Note: the PDK is modified. The flow below ran on IHP SG13G2 with a modified .lib file, in which the cells' delays, pin capacitances and power were randomly rescaled. The results are therefore not those of the original IHP SG13G2. The other PDK files (.lef, .gds, wire RC) are unchanged.

==> config.mk <==
export PLATFORM = ihp-sg13g2
export DESIGN_NAME = crc_frame_sched
export DESIGN_NICKNAME = d
export VERILOG_FILES = /design/src/rtl/crc_sched_pkg.sv /design/src/rtl/crc_lfsr_step.sv /design/src/rtl/crc_frame_sched.sv
export SDC_FILE = /design/constraint.sdc
export NUM_CORES = 1
export LEC_CHECK = 0
export BUFFER_PORTS_ARGS = -buffer_cell sg13g2_buf_2
export CORE_ASPECT_RATIO = 1.25
export CORE_MARGIN = 30
export CORE_UTILIZATION = 45
export DETAILED_ROUTE_END_ITERATION = 10
export GPL_ROUTABILITY_DRIVEN = 0
export HOLD_SLACK_MARGIN = 0.12
export LIB_FILES = /design/modified/sg13g2_stdcell_typ_1p20V_25C.lib
export MAX_ROUTING_LAYER = Metal4
export PLACE_DENSITY = 0.72
export SLEW_MARGIN = 0
export SYNTH_ARGS = -nofsm -noshare
export SYNTH_HDL_FRONTEND = slang
export SYNTH_HIERARCHICAL = 1
export SYNTH_SLANG_ARGS = --single-unit
==> constraint.sdc <==
create_clock -name CLK -period 1 [get_ports CLK]
set_clock_uncertainty 0.05 [all_clocks]
set_input_delay 0.05 -clock CLK [delete_from_list [all_inputs] [get_ports CLK]]
set_output_delay 0.05 -clock CLK [all_outputs]
set_load 0.01 [all_outputs]
==> src/rtl/crc_sched_pkg.sv <==
// Shared types and constants for the frame scheduler around the serial CRC engine.
// Optional serial CRC unload is enabled with CRC_SER_OUT_EN.
package crc_sched_pkg;

    localparam int NUM_REQ = 2;
    localparam int CRC_W   = 8;
    localparam int CNT_W   = 3;

    localparam logic [CRC_W-1:0] DEF_SEED = 8'hD8;
    localparam logic [CRC_W-1:0] DEF_TAPS = 8'hC4;

    typedef enum logic [2:0] {
        IDLE,
        FETCH,
        SHIFT,
        UNLOAD,
        DONE
    } state_t;

endpackage

==> src/rtl/crc_lfsr_step.sv <==
// One-bit-per-clock LFSR register: right shift with TAPS feedback, synchronous SEED load.
module crc_lfsr_step #(
    parameter int             WIDTH = 8,
    parameter logic [WIDTH-1:0] SEED  = 8'hD8,
    parameter logic [WIDTH-1:0] TAPS  = 8'hC4
) (
    input  logic             clk_i,
    input  logic             rst_n_i,
    input  logic             load_i,
    input  logic             en_i,
    input  logic             data_bit_i,
    output logic [WIDTH-1:0] lfsr_o
);

    logic [WIDTH-1:0] lfsr_q;
    logic [WIDTH-1:0] lfsr_d;
    logic             fb;

    always_comb begin
        fb     = lfsr_q[0] ^ data_bit_i;
        lfsr_d = lfsr_q;
        if (load_i) begin
            lfsr_d = SEED;
        end else if (en_i) begin
            lfsr_d = (lfsr_q >> 1) ^ (fb ? TAPS : '0);
        end
    end

    always_ff @(posedge clk_i or negedge rst_n_i) begin
        if (!rst_n_i) begin
            lfsr_q <= SEED;
        end else begin
            lfsr_q <= lfsr_d;
        end
    end

    assign lfsr_o = lfsr_q;

endmodule

==> src/rtl/crc_frame_sched.sv <==
// Round-robin whole-frame arbiter feeding two byte streams LSB-first through a private CRC LFSR.
// Define CRC_SER_OUT_EN to add the 8-cycle serial CRC unload (crc_bit/crc_bit_vld).
module crc_frame_sched
    import crc_sched_pkg::*;
#(
    parameter int               WIDTH = 8,
    parameter logic [WIDTH-1:0] SEED  = DEF_SEED,
    parameter logic [WIDTH-1:0] TAPS  = DEF_TAPS
) (
    input  logic                     CLK,
    input  logic                     RST,
    // valid/ready: a byte transfers on a rising edge where req_valid[i] & req_ready[i].
    input  logic [NUM_REQ-1:0]       req_valid,
    input  logic [NUM_REQ*WIDTH-1:0] req_data,
    input  logic [NUM_REQ-1:0]       req_last,
    output logic [NUM_REQ-1:0]       req_ready,
    output logic                     busy,
    output logic [WIDTH-1:0]         crc_out,
    output logic                     crc_src,
    output logic                     crc_valid,
`ifdef CRC_SER_OUT_EN
    output logic                     crc_bit,
    output logic                     crc_bit_vld,
`endif
    output state_t                   dbg_state
);

    state_t             state_q, state_d;
    logic               grant_q, grant_d;
    logic               rr_q, rr_d;
    logic [WIDTH-1:0]   byte_q, byte_d;
    logic               last_q, last_d;
    logic [CNT_W-1:0]   cnt_q, cnt_d;
    logic [WIDTH-1:0]   crc_q, crc_d;
    logic               src_q, src_d;
    logic               lfsr_load;
    logic               lfsr_en;
    logic [WIDTH-1:0]   lfsr;

    crc_lfsr_step #(
        .WIDTH (WIDTH),
        .SEED  (SEED),
        .TAPS  (TAPS)
    ) u_lfsr (
        .clk_i      (CLK),
        .rst_n_i    (RST),
        .load_i     (lfsr_load),
        .en_i       (lfsr_en),
        .data_bit_i (byte_q[cnt_q]),
        .lfsr_o     (lfsr)
    );

    always_comb begin
        state_d   = state_q;
        grant_d   = grant_q;
        rr_d      = rr_q;
        byte_d    = byte_q;
        last_d    = last_q;
        cnt_d     = cnt_q;
        crc_d     = crc_q;
        src_d     = src_q;
        req_ready = '0;
        lfsr_load = 1'b0;
        lfsr_en   = 1'b0;
        crc_valid = 1'b0;
        case (state_q)
            IDLE: begin
                if (|req_valid) begin
                    grant_d   = (&req_valid) ? rr_q : req_valid[1];
                    lfsr_load = 1'b1;
                    state_d   = FETCH;
                end
            end
            FETCH: begin
                req_ready[grant_q] = 1'b1;
                if (req_valid[grant_q]) begin
                    byte_d  = grant_q ? req_data[2*WIDTH-1:WIDTH] : req_data[WIDTH-1:0];
                    last_d  = req_last[grant_q];
                    cnt_d   = '0;
                    state_d = SHIFT;
                end
            end
            SHIFT: begin
                lfsr_en = 1'b1;
                cnt_d   = cnt_q + 1'b1;
                if (&cnt_q) begin
`ifdef CRC_SER_OUT_EN
                    state_d = last_q ? UNLOAD : FETCH;
`else
                    state_d = last_q ? DONE : FETCH;
`endif
                end
            end
`ifdef CRC_SER_OUT_EN
            UNLOAD: begin
                cnt_d = cnt_q + 1'b1;
                if (&cnt_q) begin
                    state_d = DONE;
                end
            end
`endif
            DONE: begin
                crc_valid = 1'b1;
                crc_d     = lfsr;
                src_d     = grant_q;
                rr_d      = ~grant_q;
                state_d   = IDLE;
            end
            default: state_d = IDLE;
        endcase
    end

    always_ff @(posedge CLK or negedge RST) begin
        if (!RST) begin
            state_q <= IDLE;
            grant_q <= 1'b0;
            rr_q    <= 1'b0;
            byte_q  <= '0;
            last_q  <= 1'b0;
            cnt_q   <= '0;
            crc_q   <= '0;
            src_q   <= 1'b0;
        end else begin
            state_q <= state_d;
            grant_q <= grant_d;
            rr_q    <= rr_d;
            byte_q  <= byte_d;
            last_q  <= last_d;
            cnt_q   <= cnt_d;
            crc_q   <= crc_d;
            src_q   <= src_d;
        end
    end

    // The engine is frozen outside SHIFT, so during UNLOAD/DONE lfsr is the final CRC snapshot.
    assign crc_out   = (state_q == DONE) ? lfsr : crc_q;
    assign crc_src   = (state_q == DONE) ? grant_q : src_q;
    assign busy      = (state_q != IDLE);
    assign dbg_state = state_q;

`ifdef CRC_SER_OUT_EN
    assign crc_bit     = lfsr[cnt_q];
    assign crc_bit_vld = (state_q == UNLOAD);
`endif

endmodule

==> ihp-sg13g2_excerpts/config.mk <==
# Excerpt of ihp-sg13g2/config.mk
# A value set with ?= is a default, which the design's own settings replace.
export DONT_USE_CELLS += \
sg13g2_lgcp_1 \
sg13g2_sighold \
sg13g2_slgcp_1 \
sg13g2_dfrbp_2
export MIN_ROUTING_LAYER    ?= Metal2
export MAX_ROUTING_LAYER    ?= Metal5
==> ihp-sg13g2_excerpts/tech.lef <==
# Excerpt of ihp-sg13g2/lef/sg13g2_tech.lef
LAYER Metal1
  TYPE ROUTING ;
  DIRECTION HORIZONTAL ;
  PITCH 0.42 ;
  WIDTH 0.16 ;
END Metal1
LAYER Metal2
  TYPE ROUTING ;
  DIRECTION VERTICAL ;
  PITCH 0.48 ;
  WIDTH 0.20 ;
END Metal2
LAYER Metal3
  TYPE ROUTING ;
  DIRECTION HORIZONTAL ;
  PITCH 0.42 ;
  WIDTH 0.20 ;
END Metal3
LAYER Metal4
  TYPE ROUTING ;
  DIRECTION VERTICAL ;
  PITCH 0.48 ;
  WIDTH 0.20 ;
END Metal4
LAYER Metal5
  TYPE ROUTING ;
  DIRECTION HORIZONTAL ;
  PITCH 0.42 ;
  WIDTH 0.20 ;
END Metal5
# Excerpt of ihp-sg13g2/lef/sg13g2_stdcell.lef
SITE CoreSite
  CLASS CORE ;
  SIZE 0.48 BY 3.78 ;
END CoreSite
==> ihp-sg13g2_excerpts/setRC.tcl <==
# Excerpt of ihp-sg13g2/setRC.tcl
# kohm/um and pF/um, for estimates until the routed wires are extracted.
set_layer_rc -layer Metal2 -resistance 2.53519E-03 -capacitance 1.69121E-04
set_layer_rc -layer Metal3 -resistance 1.54329E-03 -capacitance 1.82832E-04
set_layer_rc -layer Metal4 -resistance 6.31424E-04 -capacitance 1.66454E-04
set_layer_rc -layer Metal5 -resistance 6.84051E-04 -capacitance 8.57431E-05
set_wire_rc -signal -resistance 2.07259E-03 -capacitance 1.73072E-04
set_wire_rc -clock -resistance 2.48603E-03 -capacitance 1.44812E-04
==> ihp-sg13g2_excerpts/modified/cells.lib <==
/* modified .lib (not the original values) */
/* An excerpt, not the whole library; the values are the modified ones that the flow read. Cells:
   for some kinds of gate, the type with the most total area after synthesis of the first run. Some
   cells of the worst setup path after layout of the first run are included. Delay tables are given
   for some arcs of that path, cut to the rows and columns near its slews and loads. Where several
   tables fit an arc's edges, the slowest sets its delay; tables that set no delay on this path are
   left out. The other tables are samples, cut to their first index points. Everything else is left
   out. */
/* /design/modified/sg13g2_stdcell_typ_1p20V_25C.lib (modified) */
library (sg13g2_stdcell_typ_1p20V_25C) {
  delay_model : table_lookup;
  capacitive_load_unit (1,pf);
  leakage_power_unit : "1pW";
  time_unit : "1ns";
  voltage_unit : "1V";
  input_threshold_pct_fall : 50;
  input_threshold_pct_rise : 50;
  nom_voltage : 1.2;
  output_threshold_pct_fall : 50;
  output_threshold_pct_rise : 50;
  slew_lower_threshold_pct_fall : 20;
  slew_lower_threshold_pct_rise : 20;
  slew_upper_threshold_pct_fall : 80;
  slew_upper_threshold_pct_rise : 80;
  power_lut_template (POWER_7x7ds1) {
    variable_1 : input_transition_time;
    variable_2 : total_output_net_capacitance;
  }
  lu_table_template (TIMING_DELAY_7x7ds1) {
    variable_1 : input_net_transition;
    variable_2 : total_output_net_capacitance;
  }
  power_lut_template (passive_POWER_7x1ds1) {
    variable_1 : input_transition_time;
  }
  cell (sg13g2_a21oi_1) {
    area : 9.072;
    cell_leakage_power : 187.742;
    pin (Y) {
      direction : "output";
      function : "!((A1*A2)+B1)";
      max_capacitance : 0.3;
      timing () {
        related_pin : "A1";
        timing_sense : negative_unate;
        timing_type : combinational;
        cell_rise (TIMING_DELAY_7x7ds1) {
          index_1 ("0.0186, 0.0966, 0.174");
          index_2 ("0.001, 0.0234");
          values ( \
            "0.0351826, 0.134027", \
            "0.0544859, 0.158371", \
            "0.0650524, 0.178839" \
          );
        }
      }
    }
    pin (A1) {
      direction : "input";
      capacitance : 0.00256183;
    }
    pin (A2) {
      direction : "input";
      capacitance : 0.00259207;
    }
    pin (B1) {
      direction : "input";
      capacitance : 0.00244655;
    }
  }
  cell (sg13g2_and2_1) {
    area : 9.072;
    cell_leakage_power : 133.482;
    pin (X) {
      direction : "output";
      function : "(A*B)";
      max_capacitance : 0.3;
      timing () {
        related_pin : "A";
        timing_sense : positive_unate;
        timing_type : combinational;
        cell_rise (TIMING_DELAY_7x7ds1) {
          index_1 ("0.0186, 0.0966");
          index_2 ("0.001, 0.0234, 0.039");
          values ( \
            "0.0550269, 0.112118, 0.148392", \
            "0.0817444, 0.139643, 0.175854" \
          );
        }
      }
    }
    pin (A) {
      direction : "input";
      capacitance : 0.0021866;
    }
    pin (B) {
      direction : "input";
      capacitance : 0.00218106;
    }
  }
  cell (sg13g2_buf_2) {
    area : 9.072;
    pin (X) {
      direction : "output";
      function : "A";
      max_capacitance : 0.6;
      timing () {
        related_pin : "A";
        timing_sense : positive_unate;
        timing_type : combinational;
        cell_rise (TIMING_DELAY_7x7ds1) {
          index_1 ("0.0966, 0.174");
          index_2 ("0.001, 0.0468, 0.078");
          values ( \
            "0.115015, 0.202609, 0.256381", \
            "0.144812, 0.234228, 0.288082" \
          );
        }
        cell_fall (TIMING_DELAY_7x7ds1) {
          index_1 ("0.0186, 0.0966, 0.174");
          index_2 ("0.001, 0.0468");
          values ( \
            "0.0750887, 0.150759", \
            "0.119714, 0.196983", \
            "0.149054, 0.228666" \
          );
        }
      }
    }
    pin (A) {
      direction : "input";
      capacitance : 0.00280261;
    }
  }
  cell (sg13g2_buf_8) {
    area : 23.5872;
    cell_leakage_power : 1156.79;
    pin (X) {
      direction : "output";
      function : "A";
      max_capacitance : 2.4;
    }
    pin (A) {
      direction : "input";
      capacitance : 0.00916538;
    }
  }
  cell (sg13g2_dfrbpq_1) {
    area : 48.9888;
    cell_leakage_power : 740.248;
    pin (Q) {
      direction : "output";
      function : "IQ";
      max_capacitance : 0.3;
      timing () {
        related_pin : "CLK";
        timing_sense : non_unate;
        timing_type : rising_edge;
        cell_fall (TIMING_DELAY_7x7ds1) {
          index_1 ("0.0186, 0.0966");
          index_2 ("0.001, 0.0234, 0.039");
          values ( \
            "0.100285, 0.135927, 0.158425", \
            "0.124731, 0.160454, 0.183042" \
          );
        }
      }
    }
    pin (CLK) {
      direction : "input";
      capacitance : 0.00337901;
      internal_power () {
        rise_power (passive_POWER_7x1ds1) {
          index_1 ("0.0186, 0.0966, 0.174");
          values ( \
            "0.0114887, 0.0110869, 0.0111144" \
          );
        }
      }
    }
    pin (D) {
      direction : "input";
      capacitance : 0.00173194;
    }
    pin (RESET_B) {
      direction : "input";
      capacitance : 0.00620573;
    }
    ff (IQ,IQN) {
      clear : "RESET_B'";
      clocked_on : "CLK";
      next_state : "D";
    }
  }
  cell (sg13g2_inv_1) {
    area : 5.4432;
    cell_leakage_power : 100.175;
    pin (Y) {
      direction : "output";
      function : "!(A)";
      max_capacitance : 0.3;
      timing () {
        related_pin : "A";
        timing_sense : negative_unate;
        timing_type : combinational;
        cell_rise (TIMING_DELAY_7x7ds1) {
          index_1 ("0.0186, 0.0966, 0.174");
          index_2 ("0.001, 0.0234, 0.039");
          values ( \
            "0.0191252, 0.0789541, 0.119167", \
            "0.0370451, 0.118462, 0.160278", \
            "0.0459971, 0.149758, 0.19645" \
          );
        }
      }
    }
    pin (A) {
      direction : "input";
      capacitance : 0.00358431;
    }
  }
  cell (sg13g2_mux2_1) {
    area : 18.144;
    cell_leakage_power : 413.85;
    pin (X) {
      direction : "output";
      function : "(!S*A0)+(S*A1)";
      max_capacitance : 0.3;
      timing () {
        related_pin : "S";
        timing_sense : negative_unate;
        timing_type : combinational;
        when : "(A0 * !A1)";
        cell_fall (TIMING_DELAY_7x7ds1) {
          index_1 ("0.0186, 0.0966");
          index_2 ("0.001, 0.0234");
          values ( \
            "0.144151, 0.212871", \
            "0.178872, 0.247517" \
          );
        }
      }
      internal_power () {
        related_pin : "S";
        rise_power (POWER_7x7ds1) {
          index_1 ("0.0186, 0.0966, 0.174");
          index_2 ("0.001, 0.0234");
          values ( \
            "0.0126167, 0.0131457", \
            "0.0124897, 0.012992", \
            "0.0124464, 0.0128502" \
          );
        }
      }
    }
    pin (A0) {
      direction : "input";
      capacitance : 0.00322544;
    }
    pin (A1) {
      direction : "input";
      capacitance : 0.00334615;
    }
    pin (S) {
      direction : "input";
      capacitance : 0.00585836;
    }
  }
  cell (sg13g2_nand2_1) {
    area : 7.2576;
    cell_leakage_power : 80.4331;
    pin (Y) {
      direction : "output";
      function : "!(A*B)";
      max_capacitance : 0.3;
      timing () {
        related_pin : "A";
        timing_sense : negative_unate;
        timing_type : combinational;
        cell_rise (TIMING_DELAY_7x7ds1) {
          index_1 ("0.0186, 0.0966");
          index_2 ("0.001, 0.0234");
          values ( \
            "0.0154482, 0.059065", \
            "0.0297198, 0.0880688" \
          );
        }
      }
      internal_power () {
        related_pin : "B";
        rise_power (POWER_7x7ds1) {
          index_1 ("0.0186, 0.0966, 0.174");
          index_2 ("0.001, 0.0234");
          values ( \
            "0.00209078, 0.00224892", \
            "0.00192727, 0.00210301", \
            "0.00205197, 0.00203692" \
          );
        }
      }
    }
    pin (A) {
      direction : "input";
      capacitance : 0.00300137;
    }
    pin (B) {
      direction : "input";
      capacitance : 0.00309724;
    }
  }
  cell (sg13g2_nor2_1) {
    area : 7.2576;
    cell_leakage_power : 138.482;
    pin (Y) {
      direction : "output";
      function : "!(A+B)";
      max_capacitance : 0.3;
    }
    pin (A) {
      direction : "input";
      capacitance : 0.00304068;
    }
    pin (B) {
      direction : "input";
      capacitance : 0.00291906;
    }
  }
  cell (sg13g2_nor3_2) {
    area : 16.3296;
    pin (Y) {
      direction : "output";
      function : "!(A+B+C)";
      max_capacitance : 0.6;
      timing () {
        related_pin : "C";
        timing_sense : negative_unate;
        timing_type : combinational;
        cell_rise (TIMING_DELAY_7x7ds1) {
          index_1 ("0.0186, 0.0966");
          index_2 ("0.001, 0.0468, 0.078");
          values ( \
            "0.0504647, 0.276343, 0.425927", \
            "0.0757849, 0.308295, 0.45866" \
          );
        }
      }
    }
    pin (A) {
      direction : "input";
      capacitance : 0.00575969;
    }
    pin (B) {
      direction : "input";
      capacitance : 0.0057518;
    }
    pin (C) {
      direction : "input";
      capacitance : 0.00557185;
    }
  }
  cell (sg13g2_o21ai_1) {
    area : 9.072;
    cell_leakage_power : 172.23;
    pin (Y) {
      direction : "output";
      function : "!((A1+A2)*B1)";
      max_capacitance : 0.3;
      timing () {
        related_pin : "A1";
        timing_sense : negative_unate;
        timing_type : combinational;
        cell_rise (TIMING_DELAY_7x7ds1) {
          index_1 ("0.0186, 0.0966, 0.174");
          index_2 ("0.001, 0.0234");
          values ( \
            "0.0441154, 0.147594", \
            "0.0629299, 0.168981", \
            "0.0751634, 0.187285" \
          );
        }
      }
    }
    pin (A1) {
      direction : "input";
      capacitance : 0.00289953;
    }
    pin (A2) {
      direction : "input";
      capacitance : 0.00287292;
    }
    pin (B1) {
      direction : "input";
      capacitance : 0.00276028;
    }
  }
  cell (sg13g2_or4_1) {
    area : 14.5152;
    cell_leakage_power : 171.27;
    pin (X) {
      direction : "output";
      function : "(A+B+C+D)";
      max_capacitance : 0.3;
      timing () {
        related_pin : "A";
        timing_sense : positive_unate;
        timing_type : combinational;
        cell_rise (TIMING_DELAY_7x7ds1) {
          index_1 ("0.0186, 0.0966");
          index_2 ("0.001, 0.0234");
          values ( \
            "0.045934, 0.0932899", \
            "0.0752284, 0.12248" \
          );
        }
      }
    }
    pin (A) {
      direction : "input";
      capacitance : 0.00289839;
    }
    pin (B) {
      direction : "input";
      capacitance : 0.00279681;
    }
    pin (C) {
      direction : "input";
      capacitance : 0.00276012;
    }
    pin (D) {
      direction : "input";
      capacitance : 0.00266816;
    }
  }
  cell (sg13g2_xnor2_1) {
    area : 14.5152;
    cell_leakage_power : 272.674;
    pin (Y) {
      direction : "output";
      function : "!(A^B)";
      max_capacitance : 0.3;
      timing () {
        related_pin : "A";
        timing_sense : non_unate;
        timing_type : combinational;
        cell_rise (TIMING_DELAY_7x7ds1) {
          index_1 ("0.0186, 0.0966, 0.174");
          index_2 ("0.001, 0.0234, 0.039");
          values ( \
            "0.0386212, 0.132355, 0.196206", \
            "0.0581758, 0.155194, 0.219304", \
            "0.0703235, 0.174921, 0.239585" \
          );
        }
      }
    }
    pin (A) {
      direction : "input";
      capacitance : 0.00601532;
    }
    pin (B) {
      direction : "input";
      capacitance : 0.00544449;
    }
  }
}
The following results are with the modified .lib, not the original.
; Cells and area after synthesis of the first run, for the excerpt's cell types
[synth_cell_usage]
columns = lib_cell, count, area_um2
row1 = dfrbpq_1, 34, 1665.6
row2 = mux2_1, 14, 254.0
row3 = nand2_1, 23, 166.9
row4 = a21oi_1, 16, 145.2
row5 = o21ai_1, 13, 117.9
row6 = buf_8, 4, 94.3
row7 = and2_1, 9, 81.6
row8 = inv_1, 12, 65.3
row9 = nor2_1, 8, 58.1
row10 = xnor2_1, 2, 29.0
row11 = nor3_2, 1, 16.3
row12 = or4_1, 1, 14.5
row13 = types not in the excerpt (15), 23, 293.9
row14 = all cells, 160, 3002.8

; Worst setup path after layout of the first run, arc by arc
; Extracted parasitics: loads include the wires, and delays are computed at the effective capacitance, not at the whole load.
[layout_path_start]
kind = register to output
launch_clk_at_ns = 0.2946
[layout_path_arcs]
columns = lib_cell, pins, edge_in_out, wire_delay_in_ns, in_slew_ns, fanout, load_cap_pF, cell_delay_ns, out_arrival_ns
row1 = dfrbpq_1, CLK to Q, rise to fall, 0.0000, 0.0593, 6, 0.0309, 0.1595, 0.4541
row2 = nor3_2, C to Y, fall to rise, 0.0003, 0.0652, 3, 0.0186, 0.1539, 0.6082
row3 = buf_2, A to X, rise to rise, 0.0002, 0.1636, 3, 0.0182, 0.1742, 0.7826
row4 = mux2_1, S to X, rise to fall, 0.0002, 0.0635, 2, 0.0094, 0.1898, 0.9727
row5 = buf_2, A to X, fall to fall, 0.0001, 0.0540, 1, 0.0132, 0.1155, 1.0884
[layout_capture]
arrival_time_ns = 1.0886
t_required_ns = 0.9000
setup_slack_ns = -0.1886

The following results are with the modified .lib, not the original.
==> flow_summary.json, run 1 <==
{
  "status": "finished, violations left",
  "grt_pass1_vias": 1448,
  "fin_nets": 280,
  "end_kind": "output pin",
  "period_needed_ns": 1.19,
  "path_cells": "nor3_2, buf_2, mux2_1, buf_2",
  "drt_iter0_markers": 77,
  "fp-row-count": 24,
  "antenna_cells": 0,
  "dieArea_mm2": 0.0201,
  "wl_metal2_mm": 3.59,
  "yosysUniqueCellTypes": 27,
  "hold_viol": 0,
  "root_buffer": "buf_4",
  "crit_path_start_kind": "flip-flop",
  "synth_area_leader_cell": "dfrbpq_1",
  "crit_top_cell": "buf_2",
  "p_leak_nw": 251,
  "drive_gt1_share_pct": 25.2,
  "cap_violations": 0,
  "cts_buffers": 9,
  "setup_viol": 31,
  "syn_inst": 160,
  "syn_nets": 182,
  "core_area_mm2": 0.00658,
  "max_slew_margin_pct": 92.6,
  "ys_warn_count": 4,
  "syn_avg_cell_area_um2": 18.8,
  "fin_ws_ns": -0.189,
  "path_max_fanout": 6,
  "grt_remaining_overflow": 0,
  "drt-vias-per-instance": 5.57,
  "firstDrtPassIters": 4,
  "port_buffers": 37,
  "fanout_violations": 0,
  "h-tree-depth": 3,
  "clock_sink_count": 34,
  "drc": 0,
  "grt_pass1_wl_mm": 9.93,
  "taps": 0,
  "synth.area.top_cells": "dfrbpq_1 (55%), mux2_1 (8.5%), nand2_1 (5.6%)",
  "cts_buffer_depth": 2,
  "grt_max_degree": 9,
  "required_ns": 0.90,
  "ys_ff_latch": 34,
  "areaGrowthSynthToFinish_pct": 36.1,
  "tightest_slew_ns": 0.187,
  "hold_class": "reg2reg",
  "final_max_slew_viol_count": 0,
  "routedWlPerCell_um": 24.4,
  "critPathMaxStageDelay_ns": 0.19,
  "antenna_found_initial": 0,
  "ys_seq_area_share_pct": 55.5,
  "clock_latency_ns": 0.29,
  "grt_use_total_pct": 6.20,
  "chipHeight_um": 151,
  "fill_cells": 319,
  "totalWireLength_mm": 6.40,
  "dr_total_vias": 1459,
  "power_density_mw_per_mm2": 1410,
  "period_share_pct": 119,
  "die_width_um": 133,
  "top_layer": "Metal4",
  "arrival_ns": 1.09,
  "syn-cell-area_mm2": 0.00300,
  "grt_setup_unrepaired": "yes",
  "timing.fmax_ghz": 0.841,
  "worstSetupPathType": "reg2out",
  "hpwl_mm": 4.33,
  "yosys.area.top_type_share_pct": 55.5,
  "wl_metal3_mm": 2.59,
  "start_util_pct": 45.7,
  "finalPower_mw": 5.76,
  "tritoncts": "done",
  "violations": "negative setup slack",
  "boundaryPins": 38,
  "worst_path_max_delay_cell": "mux2_1",
  "ir_drop_mv": 10.7,
  "clk_pin_slew_worst_paths_ns": 0.06,
  "final_cell_area_mm2": 0.00409,
  "ant_nets": 0,
  "placed_cell_area_mm2": 0.00341,
  "metal4_wirelength_um": 213
}
## cells in the final DEF, fill, tap and decap left out, types with 4 or more instances in the layout
master	Yosys	routed
buf_1	2	25
o21ai_1	13	13
dlygate4sd3_1	0	21
nand2_1	23	23
nor2_1	8	6
a21oi_1	16	16
nand3_1	4	4
buf_2	0	42
buf_4	1	11
and2_1	9	9
buf_8	4	4
inv_1	12	16
dfrbpq_1	34	32
mux2_1	14	14
## per-stage QoR
stage                     setup slack [ns]  hold slack [ns]  utilization, %  cells  setup TNS (ns)
after floorplan                     0.0232           0.0631               -    160               0
after global placement              0.0980            0.125            51.8    209               0
after detailed placement            0.0738            0.127            51.8    209               0
after CTS                           -0.189            0.137            61.2    256           -2.21
after global routing                -0.270            0.145            62.1    262           -4.64
final                               -0.189            0.135            62.1    262           -2.32
## report_power, final
part,switching (mW),internal (mW)
Combinational,0.878,1.13
Sequential,0.241,2.71
Clock,0.375,0.427
Total,1.49,4.27
## sequential cells by signal (all words and copies together), names as in the netlist
name and flops:
rr_q 1, byte_q 8, u_lfsr/lfsr_o 8, grant_q 1, crc_q 8, src_q 1, cnt_q 3, last_q 1
dbg_state 3
## layer usage
layer,vias to the layer above,GRT usage [%]
Metal5,-,-
Metal4,0,0.289
Metal3,42,6.77
Metal2,642,11.4
Metal1,775,-
## worst max-delay path: cells and delay by family (launching register included)
kind	cells	cell delay [ns]
buf+inv	2	0.29
mux	1	0.19
flops	1	0.16
simple gates	1	0.15
## timing repair
action                                 CTS  global route
pin swaps                                1             0
gates resized for setup                  8             3
hold buffers                            21             2
setup buffers                           11             6
setup endpoints to repair               10            34
endpoints found under the hold margin   24             2
## cell usage after synthesis, drive strengths merged
master	n
xnor2	2
and2	9
and3	1
nor3	4
nand3	4
a21oi	16
buf	7
o21ai	13
a22oi	1
mux2	14
nor2	9
a21o	2
nor4	1
nand2	24
or2	1
dfrbpq	34
a221oi	1
inv	12
nand4	1
mux4	2
nor2b	1
or4	1
## layout make-up
cell class | count | area (µm²) | area share, %
clock buffer | 9 | 131 | 3.20
clock inverter | 6 | 32.7 | 0.799
inverter | 12 | 68.9 | 1.69
multi-input combinational | 107 | 1160 | 28.3
sequential | 34 | 1670 | 40.9
timing repair buffer | 94 | 1030 | 25.2
## cell families after synthesis
logic type,Yosys count,synth area share (%)
muxes,16,11.0
AOI/OAI and AO/OA,33,10.5
DFF,34,55.5
buffers and inverters,19,6.28
xor gates and xnor gates,2,0.967
and+or+nand+nor,56,15.8
## path summary, 6_finish.rpt
kind,from,end,slack [ns],depth (start not counted)
setup / recovery,dbg_state[1]$_DFFE_PN0P_,crc_out[3],-0.19,4
hold / removal,byte_q[7]$_DFFE_PN0P_,byte_q[7]$_DFFE_PN0P_,0.13,2
setup reg to reg,dbg_state[0]$_DFFE_PN0P_,u_lfsr/lfsr_o[7]$_DFFE_PN1P_,-0.03,6
hold reg to reg,byte_q[7]$_DFFE_PN0P_,byte_q[7]$_DFFE_PN0P_,0.13,2
max in group asynchronous,RST,crc_q[1]$_DFF_PN0_,0.15,4
min in group asynchronous,RST,cnt_q[1]$_DFFE_PN0P_,0.44,2
Power figures use the tool's default switching activity.
==> run 2, diff against run 1 <==
--- a/config.mk
+++ b/config.mk
@@ -5,16 +5,17 @@
 export SDC_FILE = /design/constraint.sdc
 export NUM_CORES = 1
 export LEC_CHECK = 0
-export BUFFER_PORTS_ARGS = -buffer_cell sg13g2_buf_2
 export CORE_ASPECT_RATIO = 1.25
 export CORE_MARGIN = 30
 export CORE_UTILIZATION = 45
+export CTS_BUF_LIST = sg13g2_buf_8
 export DETAILED_ROUTE_END_ITERATION = 10
+export DONT_BUFFER_PORTS = 1
 export GPL_ROUTABILITY_DRIVEN = 0
 export HOLD_SLACK_MARGIN = 0.12
 export LIB_FILES = /design/modified/sg13g2_stdcell_typ_1p20V_25C.lib
 export MAX_ROUTING_LAYER = Metal4
-export PLACE_DENSITY = 0.72
+export PLACE_DENSITY = 0.65
 export SLEW_MARGIN = 0
 export SYNTH_ARGS = -nofsm -noshare
 export SYNTH_HDL_FRONTEND = slang
The following results are with the modified .lib, not the original.
==> run 2 against run 1 <==
The flow finishes with violations (negative hold slack, negative setup slack); via count is 12% lower; flip-flop and latch count stayed put; fmax is 17% higher; power increased by 4.8%; sequential power about the same; cell count decreased by 16%; largest cell class unchanged; die area stayed put; sequential share of layout area up 3.3 points; critical path type unchanged; critical path depth shrank 1.
==> flow_summary.json, run 2 (synthesis results as in run 1) <==
{
  "wl_metal2_mm": 3.36,
  "areaGrowthSynthToFinish_pct": 26.0,
  "root_buffer": "buf_8",
  "dieArea_mm2": 0.0201,
  "hpwl_mm": 4.19,
  "p_leak_nw": 266,
  "layout_commonest_cell": "dfrbpq_1",
  "violations": "negative hold slack, negative setup slack",
  "ir_drop_mv": 10.7,
  "cts_buffer_depth": 2,
  "core_area_mm2": 0.00658,
  "totalWireLength_mm": 5.86,
  "required_ns": 0.90,
  "grt_pass1_wl_mm": 8.94,
  "clk_pin_slew_worst_paths_ns": 0.04,
  "dp_slack_ns": 0.0322,
  "arrival_ns": 0.92,
  "drt-vias-per-instance": 5.86,
  "final_max_slew_viol_count": 0,
  "chipHeight_um": 151,
  "timing.fmax_ghz": 0.982,
  "max_slew_margin_pct": 92.7,
  "finalPower_mw": 6.04,
  "h-tree-depth": 3,
  "status": "finished, violations left",
  "taps": 0,
  "period_needed_ns": 1.02,
  "grt_max_degree": 35,
  "power_density_mw_per_mm2": 1600,
  "fin_nets": 238,
  "period_share_pct": 102,
  "fanout_violations": 0,
  "worstSetupPathType": "reg2out",
  "dr_total_vias": 1289,
  "start_util_pct": 45.7,
  "metal4_wirelength_um": 168,
  "end_kind": "output pin",
  "cap_violations": 0,
  "fill_cells": 347,
  "firstDrtPassIters": 4,
  "boundaryPins": 38,
  "path_max_fanout": 8,
  "rr_worst_depth": 6,
  "grt_pass1_vias": 1287,
  "tritoncts": "done",
  "hold_class": "in2async",
  "drive_gt1_share_pct": 15.9,
  "drt_iter0_markers": 71,
  "final_cell_mix": "dfrbpq_1 (31), buf_1 (24), nand2_1 (23), dlygate4sd3_1 (21)",
  "crit_path_start_kind": "flip-flop",
  "antenna_found_initial": 0,
  "fp-row-count": 24,
  "fin_ws_ns": -0.0179,
  "drc": 0,
  "hold_viol": 34,
  "wl_metal3_mm": 2.33,
  "port_buffers": 0,
  "grt_remaining_overflow": 0,
  "clock_sink_count": 34,
  "die_width_um": 133,
  "grt_setup_unrepaired": "yes",
  "clock_latency_ns": 0.22,
  "setup_viol": 9,
  "tightest_slew_ns": 0.184,
  "ant_nets": 0,
  "hold_slack_ns": -0.152,
  "grt_use_total_pct": 5.56,
  "cts_buffers": 9,
  "antenna_cells": 0,
  "routedWlPerCell_um": 26.6
}
## run 2: cell count changes in the layout (fill, tap and decap cells not counted), moves of 7 or more
| cell | previous run | this run |
|---|---|---|
| buf_2 | 42 | 2 |
| mux2_1 | 14 | 5 |
| mux2_2 | 0 | 9 |
| buf_4 | 11 | 3 |
| buf_8 | 4 | 11 |
## run 2: layout make-up
type,instances,area (µm²),share of cell area [%]
clock buffers,9,212,5.61
clock inverters,6,32.7,0.863
inverters,12,68.9,1.82
multi-input cells,107,1170,31.0
flip-flops and latches,34,1670,44.2
repair buffers,52,626,16.5
## run 2: repair_timing
item / in CTS / in global routing
hold endpoints to repair: 49 / 36
resized for setup: 14 / 8
hold buffers: 19 / 2
cloned: 0 / 0
pin swaps: 1 / 4
setup endpoints to repair: 9 / 24
setup buffers: 4 / 9
## run 2: worst paths after layout
check,startpoint,endpoint,slack (ns)
hold / removal,RST,byte_q[1]$_DFFE_PN0P_,-0.15
min in group CLK,byte_q[0]$_DFFE_PN0P_,byte_q[0]$_DFFE_PN0P_,0.13
max in group asynchronous,RST,crc_q[2]$_DFF_PN0_,1.03
hold reg to reg,byte_q[0]$_DFFE_PN0P_,byte_q[0]$_DFFE_PN0P_,0.13
setup reg to reg,dbg_state[0]$_DFFE_PN0P_,dbg_state[2]$_DFFE_PN0P_,0.05
setup / recovery,dbg_state[0]$_DFFE_PN0P_,crc_out[5],-0.02
## run 2: critical path: stages, from the launching register on
cell,delay (ns)
dfrbpq_1,0.13
nor3_2,0.17
buf_8,0.17
mux2_2,0.22
## run 2: through the flow
step | utilization (%) | area [µm²] | cells | setup TNS [ns]
2_1_floorplan | - | 3000 | 160 | 0
3_3_place_gp | 46.2 | 3040 | 172 | 0
3_5_place_dp | 46.2 | 3040 | 172 | 0
4_1_cts | 55.5 | 3650 | 210 | -0.326
5_1_grt | 57.5 | 3780 | 220 | -0.992
6_report | 57.5 | 3780 | 220 | -0.118
## run 2: power breakdown
part           switching [mW]  internal [mW]  total (mW)
Sequential              0.252           2.72        2.98
Clock                   0.429          0.838        1.27
Combinational           0.796           1.00        1.80
## run 2: layer usage
metal / track usage, % / share of wire, %
Metal2: 10.9 / 57
Metal3: 5.78 / 40
Metal4: 0 / 2.9
Metal5: - / 0
==> run 3, diff against run 2 <==
--- a/config.mk
+++ b/config.mk
@@ -5,6 +5,8 @@
 export SDC_FILE = /design/constraint.sdc
 export NUM_CORES = 1
 export LEC_CHECK = 0
+export CELL_PAD_IN_SITES_DETAIL_PLACEMENT = 1
+export CELL_PAD_IN_SITES_GLOBAL_PLACEMENT = 1
 export CORE_ASPECT_RATIO = 1.25
 export CORE_MARGIN = 30
 export CORE_UTILIZATION = 45
@@ -15,7 +17,7 @@
 export HOLD_SLACK_MARGIN = 0.12
 export LIB_FILES = /design/modified/sg13g2_stdcell_typ_1p20V_25C.lib
 export MAX_ROUTING_LAYER = Metal4
-export PLACE_DENSITY = 0.65
+export PLACE_DENSITY = 0.75
 export SLEW_MARGIN = 0
 export SYNTH_ARGS = -nofsm -noshare
 export SYNTH_HDL_FRONTEND = slang
==> constraint.sdc (replaced) <==
create_clock -name CLK -period 0.99 [get_ports CLK]
set_clock_uncertainty 0.05 [all_clocks]
set_input_delay 0.0495 -clock CLK [delete_from_list [all_inputs] [get_ports CLK]]
set_output_delay 0.0495 -clock CLK [all_outputs]
set_load 0.01 [all_outputs]
The following results are with the modified .lib, not the original.
==> run 3 against run 2 <==
The flow still finishes with violations (negative hold slack, negative setup slack); combinational power grew 4%; global-route usage grew 0.78 points; flip-flop and latch count is the same; first-iteration DRC count shrank 31%; register-to-register slack lost 0.11 ns; critical path type is now reg2reg; critical endpoint is now u_lfsr/lfsr_o[4]$_DFFE_PN1P_.
==> flow_summary.json, run 3 (synthesis results as in run 1) <==
{
  "status": "finished, violations left",
  "violations": "negative hold slack, negative setup slack",
  "period_needed_ns": 1.05,
  "tightest_slew_ns": 0.215,
  "worstSetupPathType": "reg2reg",
  "path_cells": "buf_2, nor3_1, inv_1, nor2_2, buf_1, nor2_1",
  "hold_viol": 34,
  "crit_path_start_kind": "flip-flop",
  "grt_remaining_overflow": 0,
  "setup_viol": 18,
  "routedWlPerCell_um": 31.5,
  "power_density_mw_per_mm2": 1640,
  "dieArea_mm2": 0.0201,
  "antenna_found_initial": 0,
  "fanout_violations": 0,
  "firstDrtPassIters": 4,
  "cts_buffers": 9,
  "drive_gt1_share_pct": 16.8,
  "hpwl_mm": 4.56,
  "h-tree-depth": 3,
  "boundaryPins": 38,
  "arrival_ns": 1.15,
  "grt_pass1_wl_mm": 10.0,
  "port_buffers": 0,
  "final_util_pct": 57.4,
  "areaGrowthSynthToFinish_pct": 25.6,
  "taps": 0,
  "path_delay_family": "simple AND/OR/NAND/NOR gates",
  "fp-row-count": 24,
  "path_max_fanout": 4,
  "ant_nets": 0,
  "hold_class": "in2async",
  "start_util_pct": 45.7,
  "clock_sink_count": 34,
  "max_slew_margin_pct": 91.4,
  "cts_buffer_depth": 2,
  "totalWireLength_mm": 6.74,
  "cap_violations": 0,
  "crit_buf_inv": 3,
  "grt_setup_unrepaired": "yes",
  "fin_setup_tns_ns": -0.511,
  "finalPower_mw": 6.20,
  "grt_use_total_pct": 6.35,
  "required_ns": 1.08,
  "clock_latency_ns": 0.22,
  "period_share_pct": 106,
  "core_area_mm2": 0.00658,
  "drt-vias-per-instance": 6.16,
  "hold_slack_ns": -0.155,
  "fin_nets": 232,
  "antenna_cells": 0,
  "final_max_slew_viol_count": 0,
  "clk_pin_slew_worst_paths_ns": 0.04,
  "grt_pass1_vias": 1398,
  "die_width_um": 133,
  "ir_drop_mv": 16.5,
  "fin_ws_ns": -0.0631,
  "chipHeight_um": 151,
  "cts_hold_buf": 21,
  "drc": 0,
  "worst_path_max_delay_cell": "nor3_1",
  "layout_commonest_cell": "dfrbpq_1",
  "root_buffer": "buf_8",
  "drt_iter0_markers": 49,
  "r2r_setup_slack_ns": -0.06,
  "p_leak_nw": 246,
  "final_cell_mix": "dfrbpq_1 (31), nand2_1 (23), dlygate4sd3_1 (20), inv_1 (17)",
  "critPathMaxStageDelay_ns": 0.19,
  "dr_total_vias": 1318,
  "timing.fmax_ghz": 0.950,
  "tritoncts": "done",
  "grt_max_degree": 35,
  "end_kind": "flip-flop"
}
## run 3: path summary, 6_finish.rpt
| check | from | to | depth (start not counted) |
|---|---|---|---|
| setup / recovery | dbg_state[2]$_DFFE_PN0P_ | u_lfsr/lfsr_o[4]$_DFFE_PN1P_ | 6 |
| max in group asynchronous | RST | crc_q[6]$_DFF_PN0_ | 0 |
| hold / removal | RST | byte_q[1]$_DFFE_PN0P_ | 0 |
| setup reg to reg | dbg_state[2]$_DFFE_PN0P_ | u_lfsr/lfsr_o[4]$_DFFE_PN1P_ | 6 |
| hold reg to reg | byte_q[3]$_DFFE_PN0P_ | byte_q[3]$_DFFE_PN0P_ | 2 |
| min in group CLK | byte_q[3]$_DFFE_PN0P_ | byte_q[3]$_DFFE_PN0P_ | 2 |
## run 3: metal layers
metal	up-vias	wire (µm)	share of wire (%)	global-route usage [%]
Metal4	0	85	1.3	0.111
Metal1	677	-	-	-
Metal3	20	2520	37	6.40
Metal5	-	0	0	-
Metal2	621	4130	61	12.5
## run 3: metrics by stage
stage / std cells / setup WS, ns / area (µm²)
after detailed placement: 169 / 0.0405 / 3030
after global placement: 169 / 0.0709 / 3030
final: 214 / -0.0631 / 3770
after floorplan: 160 / 0.0132 / 3000
after CTS: 210 / -0.0469 / 3670
after global routing: 214 / -0.127 / 3770
## run 3: power by group
part / switching (mW) / internal [mW]
sequential: 0.281 / 2.75
combinational: 0.860 / 1.02
clock: 0.441 / 0.847
total: 1.58 / 4.62
## run 3: layout make-up
class	count	area [µm²]
repair buffers	46	613
fillers	405	2800
inverters	12	67.1
clock inverters	6	32.7
flip-flops and latches	34	1670
multi-input cells	107	1180
clock buffers	9	212
## run 3: repair_timing
item,in CTS,in global routing
setup buffers,5,4
cloned,0,0
endpoints found under the hold margin,48,34
pin swaps,1,1
endpoints found under the setup margin,9,31
resized for setup,11,13
